--- config.mk ---
export PLATFORM = ihp-sg13g2
export DESIGN_NAME = rmii_rx_frame_flat
export DESIGN_NICKNAME = d
export VERILOG_FILES = /design/src/rtl/rmii_rx_frame_if.sv /design/src/rtl/rmii_rx_frame.sv /design/src/flat_wrapper.sv
export SDC_FILE = /design/constraint.sdc
export NUM_CORES = 1
export LEC_CHECK = 0
export BUFFER_PORTS_ARGS = -buffer_cell sg13g2_buf_2
export CORE_MARGIN = 25
export CORE_UTILIZATION = 30
export CTS_CLUSTER_SIZE = 8
export DETAILED_ROUTE_END_ITERATION = 10
export SLEW_MARGIN = 40
export SYNTH_ARGS = -nofsm -noshare
export SYNTH_HDL_FRONTEND = slang
export SYNTH_SLANG_ARGS = --single-unit
--- constraint.sdc ---
create_clock -name opb_clk -period 2.6 [get_ports opb_clk]
set_input_delay 0.39 -clock opb_clk [delete_from_list [all_inputs] [get_ports opb_clk]]
set_output_delay 0.39 -clock opb_clk [all_outputs]
set_load 0.01 [all_outputs]
--- src/rtl/rmii_rx_frame_if.sv ---
// OPB register-bus and RMII pin bundle for the RMII receive framer.
interface rmii_rx_frame_if;
  logic [31:0] opb_addr;
  logic        phy_re;
  logic [31:0] opb_do;
  logic        phy_rmii_rx_data1;
  logic        phy_rmii_rx_data0;
  logic        phy_rmii_rx_dv;
  logic        rx_irq;

  modport master (
    output opb_addr, phy_re, phy_rmii_rx_data1, phy_rmii_rx_data0, phy_rmii_rx_dv,
    input  opb_do, rx_irq
  );

  modport slave (
    input  opb_addr, phy_re, phy_rmii_rx_data1, phy_rmii_rx_data0, phy_rmii_rx_dv,
    output opb_do, rx_irq
  );
endinterface

--- src/rtl/rmii_rx_frame.sv ---
// RMII receive framer: preamble/SFD hunt, dibit-to-byte assembly and a tagged
// byte FIFO drained over the OPB register bus.
module rmii_rx_frame #(
  parameter int FIFO_AW = 6,
  parameter int PRE_MIN = 8
) (
  input logic            opb_clk,
  input logic            opb_rst,
  rmii_rx_frame_if.slave bus
);
  localparam int DEPTH = 1 << FIFO_AW;
  localparam int PW    = $clog2(PRE_MIN + 1);

  typedef enum logic [1:0] {IDLE, PRE, DATA, DROP} state_t;

  state_t          state, state_nxt;
  logic [1:0]      d_p0;
  logic            dv_p0;
  logic            armed;
  logic [PW-1:0]   pre_cnt;
  logic [1:0]      dib_cnt;
  logic [5:0]      sh;
  logic [7:0]      held;
  logic            held_vld;
  logic            push_req, push, pop, room, ovf_set, ovf;
  logic [9:0]      push_data, rd_ent;
  logic [9:0]      mem [DEPTH];
  logic [FIFO_AW:0] wp, rp, count;
  logic            full, empty, stat_rd;
  logic [8:0]      frames_pending;
  logic [31:0]     stat_word;

  function automatic logic [PW-1:0] pre_inc(input logic [PW-1:0] v);
    return (v >= PW'(PRE_MIN)) ? v : v + PW'(1);
  endfunction

  // Input stage p0: pins registered once
  always_ff @(posedge opb_clk) d_p0 <= {bus.phy_rmii_rx_data1, bus.phy_rmii_rx_data0};

  // armed stays low after reset until DV is seen low, so a frame in flight at release is ignored
  always_ff @(posedge opb_clk or posedge opb_rst) begin
    if (opb_rst) begin
      dv_p0 <= 1'b0;
      armed <= 1'b0;
    end else begin
      dv_p0 <= bus.phy_rmii_rx_dv;
      if (!bus.phy_rmii_rx_dv) armed <= 1'b1;
    end
  end

  assign count   = wp - rp;
  assign full    = (count == (FIFO_AW + 1)'(DEPTH));
  assign empty   = (count == '0);
  assign rd_ent  = mem[rp[FIFO_AW-1:0]];
  assign pop     = bus.phy_re && !bus.opb_addr[2] && !empty;
  assign stat_rd = bus.phy_re && bus.opb_addr[2];
  assign room    = !full || pop;
  assign push    = push_req && room;
  assign ovf_set = push_req && !room;

  always_ff @(posedge opb_clk or posedge opb_rst) begin
    if (opb_rst) state <= IDLE;
    else         state <= state_nxt;
  end

  always_comb begin
    state_nxt = state;
    push_req  = 1'b0;
    push_data = '0;
    case (state)
      IDLE: if (dv_p0) state_nxt = (armed && d_p0 == 2'b01) ? PRE : DROP;
      PRE: begin
        if (!dv_p0)                state_nxt = IDLE;
        else if (d_p0 == 2'b11)    state_nxt = (pre_cnt >= PW'(PRE_MIN)) ? DATA : DROP;
        else if (d_p0 != 2'b01)    state_nxt = DROP;
      end
      DATA: begin
        if (!dv_p0) begin
          state_nxt = IDLE;
          if (held_vld) begin
            push_req  = 1'b1;
            push_data = {dib_cnt != 2'd0, 1'b1, held};
          end
        end else if (dib_cnt == 2'd3 && held_vld) begin
          push_req  = 1'b1;
          push_data = {2'b00, held};
        end
      end
      DROP: if (!dv_p0) state_nxt = IDLE;
      default: state_nxt = IDLE;
    endcase
    // an overflow abandons the frame; if DV already dropped there is nothing left to skip
    if (ovf_set) state_nxt = dv_p0 ? DROP : IDLE;
  end

  always_ff @(posedge opb_clk or posedge opb_rst) begin
    if (opb_rst) begin
      pre_cnt  <= '0;
      dib_cnt  <= '0;
      held_vld <= 1'b0;
    end else begin
      case (state)
        IDLE: begin
          pre_cnt  <= (d_p0 == 2'b01) ? PW'(1) : '0;
          dib_cnt  <= '0;
          held_vld <= 1'b0;
        end
        PRE: begin
          if (d_p0 == 2'b01) pre_cnt <= pre_inc(pre_cnt);
          dib_cnt <= '0;
        end
        DATA: begin
          if (dv_p0) begin
            dib_cnt <= dib_cnt + 2'd1;
            if (dib_cnt == 2'd3) held_vld <= 1'b1;
          end else begin
            dib_cnt  <= '0;
            held_vld <= 1'b0;
          end
        end
        default: begin
          dib_cnt  <= '0;
          held_vld <= 1'b0;
        end
      endcase
    end
  end

  // Assembly stage p1: LSB dibit first, the fourth dibit completes the byte
  always_ff @(posedge opb_clk) begin
    if (state == DATA && dv_p0) begin
      sh <= {d_p0, sh[5:2]};
      if (dib_cnt == 2'd3) held <= {d_p0, sh};
    end
  end

  always_ff @(posedge opb_clk) if (push) mem[wp[FIFO_AW-1:0]] <= push_data;

  assign stat_word = {12'b0, ovf, full, empty, frames_pending, 8'(count)};

  // Register stage p2: FIFO pointers, frame accounting and OPB read data
  always_ff @(posedge opb_clk or posedge opb_rst) begin
    if (opb_rst) begin
      wp             <= '0;
      rp             <= '0;
      frames_pending <= '0;
      ovf            <= 1'b0;
      bus.opb_do     <= '0;
    end else begin
      if (push) wp <= wp + 1'b1;
      if (pop)  rp <= rp + 1'b1;
      case ({push && push_data[8], pop && rd_ent[8]})
        2'b10:   frames_pending <= frames_pending + 9'd1;
        2'b01:   frames_pending <= frames_pending - 9'd1;
        default: ;
      endcase
      if (ovf_set)      ovf <= 1'b1;
      else if (stat_rd) ovf <= 1'b0;
      if (bus.phy_re) begin
        if (bus.opb_addr[2]) bus.opb_do <= stat_word;
        else if (!empty)     bus.opb_do <= {1'b1, 21'b0, rd_ent};
        else                 bus.opb_do <= '0;
      end
    end
  end

  assign bus.rx_irq = (frames_pending != 9'd0);
endmodule

--- src/flat_wrapper.sv ---
// flat-port wrapper written by rule: the top's interface ports become plain ports
module rmii_rx_frame_flat 
#(
  parameter int FIFO_AW = 6,
  parameter int PRE_MIN = 8
)
  (opb_clk, opb_rst, bus_opb_addr, bus_phy_re, bus_phy_rmii_rx_data1, bus_phy_rmii_rx_data0, bus_phy_rmii_rx_dv, bus_opb_do, bus_rx_irq);
  rmii_rx_frame_if bus_i ();
  input logic opb_clk;
  input logic opb_rst;
  input wire logic [$bits(bus_i.opb_addr)-1:0] bus_opb_addr;
  input wire logic [$bits(bus_i.phy_re)-1:0] bus_phy_re;
  input wire logic [$bits(bus_i.phy_rmii_rx_data1)-1:0] bus_phy_rmii_rx_data1;
  input wire logic [$bits(bus_i.phy_rmii_rx_data0)-1:0] bus_phy_rmii_rx_data0;
  input wire logic [$bits(bus_i.phy_rmii_rx_dv)-1:0] bus_phy_rmii_rx_dv;
  output wire logic [$bits(bus_i.opb_do)-1:0] bus_opb_do;
  output wire logic [$bits(bus_i.rx_irq)-1:0] bus_rx_irq;
  assign bus_i.opb_addr = bus_opb_addr;
  assign bus_i.phy_re = bus_phy_re;
  assign bus_i.phy_rmii_rx_data1 = bus_phy_rmii_rx_data1;
  assign bus_i.phy_rmii_rx_data0 = bus_phy_rmii_rx_data0;
  assign bus_i.phy_rmii_rx_dv = bus_phy_rmii_rx_dv;
  assign bus_opb_do = bus_i.opb_do;
  assign bus_rx_irq = bus_i.rx_irq;
  rmii_rx_frame #(.FIFO_AW(FIFO_AW), .PRE_MIN(PRE_MIN)) u_core (.opb_clk(opb_clk), .opb_rst(opb_rst), .bus(bus_i));
endmodule
# Yosys cells after proc, flatten, opt, wreduce, memory -nomap -nowiden
# Memories as Yosys holds them, arrays and structs flattened.
# Cells that the tools add are included.
# word_totals
register_bits,83
latch_bits,0
ram_bits,640
mem_count,1
mem_bits_ro,0
# memory_table
memory,words,word_bits,rd,rd_clocked_by_memory_dff,write_ports,line_no,text
u_core.mem,64,10,1,0,1,rmii_rx_frame.sv:27,logic [9:0] mem [DEPTH];
# classes
n_mul,0
n_mux,34
reduce_logical,27
n_addsub,7
shift,0
div,0
bitwise_logic,1
n_lt_le_gt_ge,1
eq_ne,16
# ops
operator,n
32-bit 2-to-1 mux,2
10-bit 2-to-1 mux,3
2-bit 2-to-1 mux,10
9-bit one-hot mux with 2 select lines,1
"7-bit by 1-bit adder with 7-bit output, second input constant",2
1-bit 2-to-1 mux,12
"2-bit equality test, second input constant",5
1-bit logical AND,10
"9-bit by 1-bit adder with 9-bit output, second input constant",1
9-bit nonzero test,1
"9-bit by 1-bit subtractor with 9-bit output, second input constant",1
4-bit 2-to-1 mux,2
8-bit 2-to-1 mux,1
4-bit one-hot mux with 2 select lines,1
2-bit nonzero test,4
"7-bit equality test, second input constant",1
7-bit logical NOT,1
7-bit subtractor,1
"2-bit by 1-bit equality test with 1-bit output, second input constant",3
"3-bit != test, second input constant",2
2-bit one-hot mux with 3 select lines,1
3-bit AND reduction,2
"5-bit != test, second input constant",1
"4-bit by 1-bit adder with 4-bit output, second input constant",1
12 further kinds,17

# Longest topological paths before layout
# Gate-level depths: netlist of run 1.
# depth
depth_word,9
mapped_depth,18
depth_no_buf,10

# Worst setup path after synthesis of run 1
# No wires, ideal clock.
# synth_timing
kind,reg-to-reg
startpoint,register u_core.rp[0]
endpoint,register u_core.bus.opb_do[9] (netlist name)
setup_time_ns,0.129
t_arrival_ns,1.870
n_path_buf,5
synth_period_minus_slack_ns,1.998
path_slack_ns,0.602
path_stages_with_launch,11
cell_sequence,dfrbpq_1 buf_16 buf_2 buf_2 buf_2 buf_2 mux4_1 mux4_1 mux4_1 a22oi_1 a21oi_1
# synth_via
elab_chain_len,4
word_cells_on_any_way,5
classes_between,add/sub (1); mux (2); reduce/logical (1); memory (1)
# synth_rtl
element,line_no,text
from (decl),rmii_rx_frame.sv:28,"logic [FIFO_AW:0] wp, rp, count;"
from (signal assigned),rmii_rx_frame.sv:151,if (pop) rp <= rp + 1'b1;
7-bit subtractor,rmii_rx_frame.sv:51,assign count = wp - rp;
7-bit logical NOT,rmii_rx_frame.sv:53,assign empty = (count == '0);
32-bit 2-to-1 mux *,rmii_rx_frame.sv:161,"else if (!empty) bus.opb_do <= {1'b1, 21'b0, rd_ent};"
32-bit 2-to-1 mux *,rmii_rx_frame.sv:160,if (bus.opb_addr[2]) bus.opb_do <= stat_word;
# Mark *: on every way between the ends. The rest lies on a longest branch, timed or not.
# A chain may end at the register's enable or synchronous reset.

# Worst setup path in the final report of run 1
# layout_timing
startpoint,register u_core.rp[1]
endpoint,register u_core.bus.opb_do[0] (netlist name)
# layout_via
elab_chain_len,4
word_cells_on_any_way,5
classes_between,add/sub (1); mux (2); reduce/logical (1); memory (1)
# layout_rtl
element,line_no
7-bit subtractor,rmii_rx_frame.sv:51
7-bit logical NOT,rmii_rx_frame.sv:53
32-bit 2-to-1 mux *,rmii_rx_frame.sv:161
32-bit 2-to-1 mux *,rmii_rx_frame.sv:160
# Marked as above.

==> results.md, run 1 <==
| Parameter | Value | Unit |
|:---|:---|:---|
| Final Slew Violations | 0 | - |
| Metal2 wire length | 59800 | um |
| R2R Path Start | u_core.rp[1]$_DFFE_PP0P_ | - |
| Length of the first detailed-routing pass in iterations | 5 | - |
| CTS Root Buffer Type | sg13g2_buf_16 | - |
| Clk slew on worst S/H paths | 30 | ps |
| Launching element type of the critical path | flip-flop | - |
| Status | complete, but fails checks | - |
| GRT Total Usage | 5.94 | % |
| Yosys top cell by area | sg13g2_dfrbpq_1 | - |
| Min-delay worst type | in -> reg | - |
| Most common cell after layout, fill and taps aside | sg13g2_dfrbpq_1 | - |
| Core area | 204000 | um^2 |
| Wire length per cell after detailed routing | 34.5 | um |
| Row count | 119 | - |
| Hpwl dp | 89200 | um |
| Clk sink count | 712 | - |
| Ant diodes | 0 | - |
| Count of unique library cells instantiated by Yosys | 42 | - |
| Initial standard-cell utilization of the core | 30.2 | % |
| Transition time at the pin with the least slew margin | 566 | ps |
| Top cells by area in the synthesized netlist | sg13g2_dfrbpq_1 57%, sg13g2_mux2_1 13%, sg13g2_mux4_1 12%, sg13g2_o21ai_1 3.6%, sg13g2_nand2_1 3.1% | - |
| Initial drt markers | 887 | - |
| Share of layout cells above drive strength 1 | 9.10 | % |
| Total power divided by cell area | 422 | nW/um^2 |
| Area of all placed cells without fillers | 72300 | um^2 |
| Area overhead of the layout relative to synthesis | 17.4 | % |
| Portion of the clock cycle consumed by the worst path in the final layout | 95.2 | % |
| Hold-fix buffers at CTS | 0 | - |
| Ratio of routed vias to standard cells | 6.13 | - |
| Placed instance count | 3265 | - |
| Cts bufs inserted | 106 | - |
| Metal4 wire len | 2140 | um |
| Die span in x | 503 | um |
| Maximum clock frequency | 0.404 | GHz |
| Crit path launch | u_core.rp[1]$_DFFE_PP0P_ | - |
| Path depth of the worst reg2reg path | 10 | - |
| DRC violation count after routing | 0 | - |
| Max Used Layer | Metal5 | - |
| Residual overflow from global routing | 0 | - |
| Min Clock Period, post-route | 2470 | ps |
| Top cell type's share of synthesized area | 56.6 | % |
| Placed instance area | 67000 | um^2 |
| Count of yosys warnings during synthesis | 1 | - |
| Worst voltage drop across the vdd grid | 0.0119 | V |
| Total of flip-flops plus latches after synthesis | 712 | - |
| Final-report setup violation count | 0 | - |
| Metal3 wire length | 55000 | um |
| First-pass GRT wire length | 172000 | um |
| Final Total Pwr | 30500 | uW |
| Arrival time reported for the critical path endpoint | 2690 | ps |
| Cell count after synthesis | 2516 | - |
| Sum of routed wire length over all layers | 117000 | um |
| Clk buf depth | 3 | - |
| Maximum clock skew at final layout | 38.8 | ps |
| Die height | 503 | um |
| Most frequent cells in the layout | 712 x sg13g2_dfrbpq_1, 656 x sg13g2_tiehi, 442 x sg13g2_mux2_1 | - |
| Accumulated negative setup slack | 0 | ps |
| Worst R2R Setup Slack | 130 | ps |
| Total number of vias | 20800 | - |
| Unrepaired setup endpoints after global routing | false | - |
| Port Buffer Count | 28 | - |
| Max-fanout violation count | 1 | - |
| Avg Cell Area, Syn | 24.5 | um^2 |
| Number of global-route vias before repair | 22200 | - |
| CTS tree | done | - |
| Synthesized cell area | 61600 | um^2 |
| N_taps | 0 | - |
| Crit path kind | reg -> reg | - |
| Violations in the final reports | fanout limit | - |
| Static leakage | 8.68 | uW |
| Maximum number of pins on one net before global-route repair | 17 | - |
| Critical register-to-register path endpoint | u_core.bus.opb_do[0]$_DFFE_PP0P_ | - |
| Part of the Yosys area used for sequential elements | 56.6 | % |
| Die area | 253000 | um^2 |
| Fin cells | 3394 | - |
| RePlAce Congestion | 0.479 | - |
| Critical path data required time | 2820 | ps |
| Maximum capacitance violations | 0 | - |
| Layout net count | 3427 | - |
| Top fanout value on the critical path | 8 | - |
| Remaining antenna violation count after routing | 0 | - |
| Antenna violations before repair | 1 | - |
| Final core occ | 35.5 | % |
| I/O pin total | 71 | - |
| Hold violation total from the final report | 0 | - |
| Later-pin clock latency in the skew report | 370 | ps |
| Type of destination of the critical path | flip-flop | - |
| End point of the critical path | u_core.bus.opb_do[0]$_DFFE_PP0P_ | - |
| Relative max-transition margin | 77.4 | % |
| H-tree Lvls | 4 | - |
==> cells by family after synthesis <==
group,after synthesis,synth area share (%)
buf+inv,334,5.76
compound gates,297,4.54
xor+xnor,35,0.825
simple gates,492,6.70
other cells,2,0.0236
flops,712,56.6
mux,644,25.5
==> metal layers <==
metal | vias to the layer above | global-route usage [%]
Metal3 | 282 | 10.3
Metal2 | 9692 | 13.7
Metal5 | - | 0
Metal4 | 15 | 0.0705
Metal1 | 10800 | -
==> sequential cells by signal, summed over array words and instances, names as in the netlist <==
register / cells
u_core.held_vld: 1
u_core.mem: 640
u_core.sh: 6
u_core.bus.opb_do: 21
u_core.frames_pending: 9
u_core.held: 8
u_core.ovf: 1
u_core.state: 2
u_core.pre_cnt: 4
u_core.dv_p0: 1
u_core.armed: 1
u_core.rp: 7
u_core.wp: 7
u_core.d_p0: 2
u_core.dib_cnt: 2
==> through the flow <==
stage               hold slack, ps  setup WS, ps
detailed placement             276         -68.7
global route                   114          4.93
CTS                           85.8          10.5
global placement               271         -13.4
finish                         146           126
floorplan                      262           602
==> critical path: stages, from the launching register on <==
cell             delay, ps
sg13g2_dfrbpq_1        230
sg13g2_buf_2           180
sg13g2_buf_2           180
sg13g2_buf_2           200
sg13g2_buf_2           200
sg13g2_buf_1           260
sg13g2_mux4_1          210
sg13g2_mux4_1          290
sg13g2_mux4_1          290
sg13g2_a22oi_1         190
sg13g2_a21oi_1         100
==> report_power, final <==
part	switching, uW	internal, uW
combinational	2010	3690
sequential	134	15100
clock	3270	6300
total	5420	25100
==> how the worst min path moves through the flow <==
| stage | depth (start not counted) | endpoint | from | slack [ps] |
|---|---|---|---|---|
| 3_5_place_dp | 2 | u_core.mem[3][8]$_DFFE_PP_ | u_core.mem[3][8]$_DFFE_PP_ | 280 |
| 5_1_grt | 1 | u_core.d_p0[0]$_DFF_P_ | bus_phy_rmii_rx_data0 | 110 |
| 3_3_place_gp | 2 | u_core.mem[26][8]$_DFFE_PP_ | u_core.mem[26][8]$_DFFE_PP_ | 270 |
| 2_1_floorplan | 1 | u_core.armed$_DFFE_PP0N_ | u_core.armed$_DFFE_PP0N_ | 260 |
| 4_1_cts | 1 | u_core.d_p0[0]$_DFF_P_ | bus_phy_rmii_rx_data0 | 90 |
| 6_report | 1 | u_core.d_p0[0]$_DFF_P_ | bus_phy_rmii_rx_data0 | 150 |
==> timing repair <==
action	4_1_cts	5_1_grt
gates resized for setup	1	8
endpoints found under the setup margin	19	150
setup buffers	4	12
pin swaps	0	1
==> Yosys cell counts <==
| library cell | n |
|---|---|
| sg13g2_dfrbpq_1 | 712 |
| sg13g2_mux2_1 | 442 |
| sg13g2_nand2_1 | 267 |
| sg13g2_o21ai_1 | 241 |
| sg13g2_mux4_1 | 202 |
| sg13g2_buf_1 | 164 |
| sg13g2_buf_2 | 62 |
| sg13g2_nor2_1 | 46 |
| sg13g2_buf_4 | 41 |
| sg13g2_buf_8 | 37 |
| sg13g2_nand3_1 | 35 |
| sg13g2_xnor2_1 | 28 |
| sg13g2_inv_1 | 24 |
| sg13g2_nor3_1 | 24 |
| sg13g2_a21oi_1 | 23 |
| sg13g2_and2_1 | 21 |
| sg13g2_a22oi_1 | 17 |
| sg13g2_nand4_1 | 16 |
| sg13g2_nand2b_1 | 14 |
| sg13g2_or2_1 | 14 |
| sg13g2_nor2b_1 | 13 |
| sg13g2_nor3_2 | 9 |
| sg13g2_a21o_1 | 8 |
| sg13g2_nor2_2 | 8 |
| sg13g2_xor2_1 | 7 |
| sg13g2_nor4_1 | 6 |
| sg13g2_a221oi_1 | 4 |
| sg13g2_buf_16 | 4 |
| sg13g2_nor4_2 | 4 |
| sg13g2_a21o_2 | 3 |
| sg13g2_and3_1 | 3 |
| sg13g2_nand3b_1 | 3 |
| sg13g2_and4_1 | 2 |
| sg13g2_inv_2 | 2 |
| sg13g2_nand2b_2 | 2 |
| sg13g2_nor2b_2 | 2 |
| sg13g2_a21oi_2 | 1 |
| sg13g2_nand2_2 | 1 |
| sg13g2_or2_2 | 1 |
| sg13g2_or3_1 | 1 |
| sg13g2_tiehi | 1 |
| sg13g2_tielo | 1 |
==> cell type report <==
type                            instances  area (um^2)
Clock buffer                          113         5130
Timing Repair Buffer                  408         4140
Tie cell                              667         4840
Inverter                               26          145
Fill cell                           12300       131000
Multi-Input combinational cell       1468        23200
Sequential cell                       712        34900
No activity file was read; power rests on OpenSTA's default activity.
==> inputs of run 2 (changes only) <==
==> constraint.sdc (replaced) <==
create_clock -name opb_clk -period 2.6 [get_ports opb_clk]
set_input_delay 0.52 -clock opb_clk [delete_from_list [all_inputs] [get_ports opb_clk]]
set_output_delay 0.52 -clock opb_clk [all_outputs]
set_load 0.01 [all_outputs]
==> run 2 against run 1 <==
The run still ends with fanout limit unresolved. Via count fell by 0.56%. Core utilization rose by 0.089 points. Critical path depth rose by 3. Worst setup slack barely moved. Clock skew fell by 28 ps. Maximum frequency barely moved. Non-clock buffer count rose by 10. Final area rose by 0.25%. Global-route usage barely moved. Critical path type unchanged.
==> results.md, run 2 (synthesis gave the netlist of run 1 again) <==
| Parameter | Value | Unit |
|:---|:---|:---|
| Clk sink count | 712 | - |
| Later-pin clock latency in the skew report | 350 | ps |
| Initial drt markers | 1030 | - |
| Metal3 wire length | 55200 | um |
| Crit path kind | reg -> reg | - |
| CTS tree | done | - |
| Design internal power | 25100 | uW |
| Port Buffer Count | 28 | - |
| Core area | 204000 | um^2 |
| Status | complete, but fails checks | - |
| Most frequent cells in the layout | 712 x sg13g2_dfrbpq_1, 656 x sg13g2_tiehi, 442 x sg13g2_mux2_1 | - |
| Maximum clock frequency | 0.404 | GHz |
| Remaining antenna violation count after routing | 0 | - |
| Worst setup slack after placement | -14.6 | ps |
| Die span in x | 503 | um |
| Maximum number of pins on one net before global-route repair | 17 | - |
| Final Slew Violations | 0 | - |
| Metal4 wire len | 2720 | um |
| Final-report setup violation count | 0 | - |
| GRT Total Usage | 5.89 | % |
| Top fanout value on the critical path | 7 | - |
| Area overhead of the layout relative to synthesis | 17.7 | % |
| Clk buf depth | 3 | - |
| Sum of routed wire length over all layers | 117000 | um |
| Ant diodes | 0 | - |
| Arrival time reported for the critical path endpoint | 2700 | ps |
| Hpwl dp | 88400 | um |
| Static leakage | 8.65 | uW |
| Worst R2R Setup Slack | 130 | ps |
| Total power divided by cell area | 422 | nW/um^2 |
| Maximum single-stage delay on the critical path | 270 | ps |
| Wire length per cell after detailed routing | 34.3 | um |
| Die area | 253000 | um^2 |
| Total number of vias | 20700 | - |
| Placed instance count | 3267 | - |
| Fin cells | 3404 | - |
| N_taps | 0 | - |
| I/O pin total | 71 | - |
| Cells traversed along the worst timing path | buf_1 > buf_1 > buf_2 > mux4_1 > nor4_1 > nor3_1 > nand3b_1 > nor3_2 > nand3_1 > a21oi_1 > and2_1 > mux2_1 > xor2_1 | - |
| Area of all placed cells without fillers | 72500 | um^2 |
| Critical path data required time | 2830 | ps |
| Part of the total power dissipated in sequential elements | 49.9 | % |
| Launching element type of the critical path | flip-flop | - |
| Crit path launch | u_core.rp[2]$_DFFE_PP0P_ | - |
| Worst voltage drop across the vdd grid | 0.00614 | V |
| Portion of the clock cycle consumed by the worst path in the final layout | 95.2 | % |
| Min Clock Period, post-route | 2470 | ps |
| Row count | 119 | - |
| Length of the first detailed-routing pass in iterations | 5 | - |
| Transition time at the pin with the least slew margin | 532 | ps |
| Most Frequent Cell on Critical Path | sg13g2_buf_1 | - |
| Min-delay worst type | in -> reg | - |
| Max-fanout violation count | 1 | - |
| First-pass GRT wire length | 170000 | um |
| Number of global-route vias before repair | 22100 | - |
| Antenna violations before repair | 0 | - |
| DRC violation count after routing | 0 | - |
| Cts bufs inserted | 106 | - |
| Clk pwr share | 31.4 | % |
| Type of destination of the critical path | flip-flop | - |
| Most common cell after layout, fill and taps aside | sg13g2_dfrbpq_1 | - |
| R2R Path Start | u_core.rp[2]$_DFFE_PP0P_ | - |
| Hold-fix buffers at CTS | 0 | - |
| CP max-delay cell | sg13g2_mux4_1 | - |
| Residual overflow from global routing | 0 | - |
| Clk slew on worst S/H paths | 20 | ps |
| RePlAce Congestion | 0.481 | - |
| Maximum clock skew at final layout | 10.6 | ps |
| CTS Root Buffer Type | sg13g2_buf_16 | - |
| Share of layout cells above drive strength 1 | 9.58 | % |
| Ratio of routed vias to standard cells | 6.08 | - |
| Initial standard-cell utilization of the core | 30.2 | % |
| Hold wc startpoint | bus_phy_rmii_rx_data1 | - |
| H-tree Lvls | 4 | - |
| Portion of total power attributed to combinational logic | 18.7 | % |
| Relative max-transition margin | 78.8 | % |
| Hold violation total from the final report | 0 | - |
| Switching Share | 17.7 | % |
| Largest register FFs | 640 | - |
| Sw power | 5420 | uW |
| Violations in the final reports | fanout limit | - |
| Die height | 503 | um |
| Metal2 wire length | 58800 | um |
| Placed instance area | 67000 | um^2 |
| Layout net count | 3437 | - |
| Final Total Pwr | 30600 | uW |
| Setup slack of the critical path after layout | 126 | ps |
| Maximum capacitance violations | 0 | - |
## run 2: changes by cell type in the layout (fill, tap and decap cells not counted)
cell	before	now
sg13g2_buf_4	30	48
sg13g2_buf_1	248	245
sg13g2_buf_2	80	77
sg13g2_nor2_1	46	43
sg13g2_nor2_2	8	11
sg13g2_buf_8	50	48
sg13g2_nand2b_1	14	13
sg13g2_nand2b_2	2	3
## run 2: cell type report
cell class	count	area, um^2
fillers	12400	131000
flip-flops and latches	712	34900
multi-input cells	1468	23200
clock buffers	113	5130
tie cells	667	4840
repair buffers	418	4310
inverters	26	145
## run 2: layer usage
layer	GRT usage (%)	part of all wire [%]	up-vias
Metal5	0.0214	0.19	-
Metal2	13.4	50	9557
Metal4	0.136	2.3	10
Metal3	10.3	47	303
Metal1	-	-	10800
## run 2: path summary, 6_finish.rpt
check / endpoint / cells after the start
setup / recovery: u_core.frames_pending[5]$_DFFE_PP0P_ / 13
hold / removal: u_core.d_p0[1]$_DFF_P_ / 1
setup reg to reg: u_core.frames_pending[5]$_DFFE_PP0P_ / 13
hold reg to reg: u_core.mem[59][2]$_DFFE_PP_ / 2
max in group asynchronous: u_core.frames_pending[0]$_DFFE_PP0P_ / 4
min in group asynchronous: u_core.held_vld$_DFFE_PP0P_ / 2
## run 2: power by group through the flow
stage	registers, uW	logic, uW	clock network (uW)
floorplan	15300	4980	0
detailed placement	15400	5680	0
global placement	15400	5670	0
CTS	15300	5680	9670
global route	15300	5950	10100
finish	15300	5710	9590
## run 2: through the flow
step                util, %  hold WS (ps)  setup TNS [ps]
floorplan                 -           262               0
global placement       32.9           270           -27.3
detailed placement     32.9           275           -37.8
CTS                    35.5           205               0
global route           35.6           200           -4.01
finish                 35.6           259               0
## run 2: timing repair
action,CTS,global route
setup buffers,2,22
pin swaps,0,1
endpoints found under the setup margin,1,188
gates resized for setup,0,16
## run 2: critical path: cells and delay by family (launching register included)
| family | cells | cell delay, ps |
|---|---|---|
| flip-flops | 1 | 190 |
| AND/OR/NAND/NOR | 6 | 900 |
| XOR/XNOR | 1 | 100 |
| AO/OA/AOI/OAI | 1 | 200 |
| multiplexers | 2 | 390 |
| buffers and inverters | 3 | 580 |
==> inputs of run 3 (changes only) <==
--- a/config.mk
+++ b/config.mk
@@ -8,8 +8,10 @@
 export BUFFER_PORTS_ARGS = -buffer_cell sg13g2_buf_2
 export CORE_MARGIN = 25
 export CORE_UTILIZATION = 30
+export CTS_CLUSTER_DIAMETER = 100
 export CTS_CLUSTER_SIZE = 8
 export DETAILED_ROUTE_END_ITERATION = 10
+export SETUP_SLACK_MARGIN = 0.5
 export SLEW_MARGIN = 40
 export SYNTH_ARGS = -nofsm -noshare
 export SYNTH_HDL_FRONTEND = slang
==> run 3 against run 2 <==
The run still ends with fanout limit unresolved. Clock skew up 17 ps. Wire length up 3.5%. Flip-flop and latch count unchanged. Core utilization up 2.0 points. Register-to-register slack better by 80 ps. Clock power up 1%. Maximum frequency up 3.2%. Global-route usage up 0.13 points. Final area up 5.6%. Final cell count up 5.3%. Critical endpoint unchanged. Largest power group unchanged. Highest routed layer unchanged.
==> results.md, run 3 (synthesis gave the netlist of run 1 again) <==
| Parameter | Value | Unit |
|:---|:---|:---|
| Initial standard-cell utilization of the core | 30.2 | % |
| Remaining antenna violation count after routing | 0 | - |
| Clk buf depth | 3 | - |
| Setup slack of the critical path after layout | 201 | ps |
| Final-report setup violation count | 0 | - |
| Hold wc startpoint | bus_phy_rmii_rx_data1 | - |
| Critical path data required time | 2840 | ps |
| Grt Metal3 use | 10.5 | % |
| Fin cells | 3585 | - |
| GRT Total Usage | 6.02 | % |
| Metal4 track utilization from global routing | 0.169 | % |
| Residual overflow from global routing | 0 | - |
| Maximum number of pins on one net before global-route repair | 17 | - |
| Initial drt markers | 1156 | - |
| Worst voltage drop across the vdd grid | 0.00723 | V |
| Later-pin clock latency in the skew report | 360 | ps |
| Clk sink count | 712 | - |
| Wire length per cell after detailed routing | 33.7 | um |
| Die area | 253000 | um^2 |
| Cts bufs inserted | 108 | - |
| Metal2 global-route usage | 13.7 | % |
| Port Buffer Count | 28 | - |
| Maximum capacitance violations | 0 | - |
| Placed instance count | 3267 | - |
| Ant diodes | 0 | - |
| Area overhead of the layout relative to synthesis | 24.3 | % |
| Part of the total power dissipated in sequential elements | 48.8 | % |
| Die height | 503 | um |
| DRC violation count after routing | 0 | - |
| Most frequent cells in the layout | 705 x sg13g2_dfrbpq_1, 656 x sg13g2_tiehi, 442 x sg13g2_mux2_1 | - |
| Min Clock Period, post-route | 2400 | ps |
| Core area | 204000 | um^2 |
| Total number of vias | 21600 | - |
| Layout net count | 3617 | - |
| Top fanout value on the critical path | 5 | - |
| Sw power | 5600 | uW |
| Hpwl dp | 88400 | um |
| Launching element type of the critical path | flip-flop | - |
| Number of global-route vias before repair | 22500 | - |
| Row count | 119 | - |
| Violations in the final reports | fanout limit | - |
| Unrepaired setup endpoints after global routing | true | - |
| Min-delay worst type | in -> reg | - |
| Status | complete, but fails checks | - |
| Ratio of routed vias to standard cells | 6.02 | - |
| Placed instance area | 67000 | um^2 |
| R2R Path Start | u_core.rp[1]$_DFFE_PP0P_ | - |
| Clk slew on worst S/H paths | 20 | ps |
| Switching Share | 17.9 | % |
| CTS Root Buffer Type | sg13g2_buf_16 | - |
| Length of the first detailed-routing pass in iterations | 5 | - |
| Worst setup slack after placement | -14.6 | ps |
| Portion of the clock cycle consumed by the worst path in the final layout | 92.3 | % |
| Type of destination of the critical path | flip-flop | - |
| Share of layout cells above drive strength 1 | 16.3 | % |
| Final Slew Violations | 0 | - |
| CTS tree | done | - |
| Largest register FFs | 640 | - |
| Hold slack | 265 | ps |
| I/O pin total | 71 | - |
| Portion of total power attributed to combinational logic | 20.2 | % |
| Crit path launch | u_core.rp[1]$_DFFE_PP0P_ | - |
| Static leakage | 8.49 | uW |
| RePlAce Congestion | 0.481 | - |
| Area of all placed cells without fillers | 76600 | um^2 |
| Maximum clock skew at final layout | 27.9 | ps |
| Design internal power | 25700 | uW |
| Most common cell after layout, fill and taps aside | sg13g2_dfrbpq_1 | - |
| N_taps | 0 | - |
| Die span in x | 503 | um |
| Max-fanout violation count | 1 | - |
| Maximum clock frequency | 0.417 | GHz |
| Transition time at the pin with the least slew margin | 484 | ps |
| H-tree Lvls | 4 | - |
| Clk pwr share | 31.1 | % |
| First-pass GRT wire length | 175000 | um |
| Antenna violations before repair | 0 | - |
| Hold violation total from the final report | 0 | - |
| Crit path kind | reg -> reg | - |
| Arrival time reported for the critical path endpoint | 2640 | ps |
| Total power divided by cell area | 409 | nW/um^2 |
| Sum of routed wire length over all layers | 121000 | um |
| Relative max-transition margin | 80.7 | % |
| Most congested layer reported by global routing | Metal2 | - |
-- run 3: worst paths after layout --
check / endpoint / slack (ps) / cells after the start
max: u_core.frames_pending[5]$_DFFE_PP0P_ / 200 / 23
min: u_core.d_p0[1]$_DFF_P_ / 260 / 1
max reg2reg: u_core.frames_pending[5]$_DFFE_PP0P_ / 200 / 23
min reg2reg: u_core.mem[25][6]$_DFFE_PP_ / 280 / 2
max in group asynchronous: u_core.bus.opb_do[9]$_DFFE_PP0P_ / 1500 / 4
min in group asynchronous: u_core.held_vld$_DFFE_PP0P_ / 710 / 2
-- run 3: through the flow --
stage                     setup TNS (ps)  util [%]  power [uW]
after floorplan                        0         -       20300
after global placement             -27.3      32.9       21000
after detailed placement           -37.8      32.9       21000
after CTS                              0      36.4       31100
after global routing                   0      37.6       32000
final                                  0      37.6       31300
-- run 3: per-layer routing --
| metal | vias up | wire (um) |
|---|---|---|
| Metal1 | 11200 | - |
| Metal2 | 9996 | 61000 |
| Metal3 | 369 | 56500 |
| Metal4 | 6 | 3250 |
| Metal5 | - | 138 |
-- run 3: layout make-up --
type / count / area (um^2)
Tie cell: 667 / 4840
Clock buffer: 115 / 5220
Sequential cell: 712 / 34900
Clock inverter: 1 / 10.9
Timing Repair Buffer: 596 / 7880
Multi-Input combinational cell: 1468 / 23600
Inverter: 26 / 147
Fill cell: 12100 / 127000
-- run 3: power groups by stage --
| stage | clock network (uW) | logic, uW | registers (uW) |
|---|---|---|---|
| 2_1_floorplan | 0 | 4980 | 15300 |
| 3_3_place_gp | 0 | 5670 | 15400 |
| 3_5_place_dp | 0 | 5680 | 15400 |
| 4_1_cts | 9820 | 6010 | 15300 |
| 5_1_grt | 10200 | 6560 | 15300 |
| 6_report | 9730 | 6310 | 15300 |
-- run 3: repair_timing --
item / CTS / global route
endpoints found under the setup margin: 656 / 669
hold buffers: 0 / 0
pin swaps: 43 / 45
setup buffers: 110 / 92
gates resized for setup: 164 / 251
-- run 3: worst max-delay path, stage by stage (launching register included) --
cell and delay (ps):
sg13g2_dfrbpq_2 200, sg13g2_nand2b_2 110, sg13g2_a21o_2 150, sg13g2_buf_2 80, sg13g2_a21o_1 110, sg13g2_a221oi_1 200, sg13g2_buf_1 120, sg13g2_buf_1 70
sg13g2_buf_1 70, sg13g2_buf_1 70, sg13g2_buf_1 60, sg13g2_buf_1 70, sg13g2_buf_1 70, sg13g2_buf_1 60, sg13g2_buf_1 60, sg13g2_buf_1 70
sg13g2_buf_1 70, sg13g2_or3_1 70, sg13g2_a22oi_1 80, sg13g2_a21oi_2 110, sg13g2_nor4_2 50, sg13g2_buf_2 110, sg13g2_mux2_1 130, sg13g2_xor2_1 90
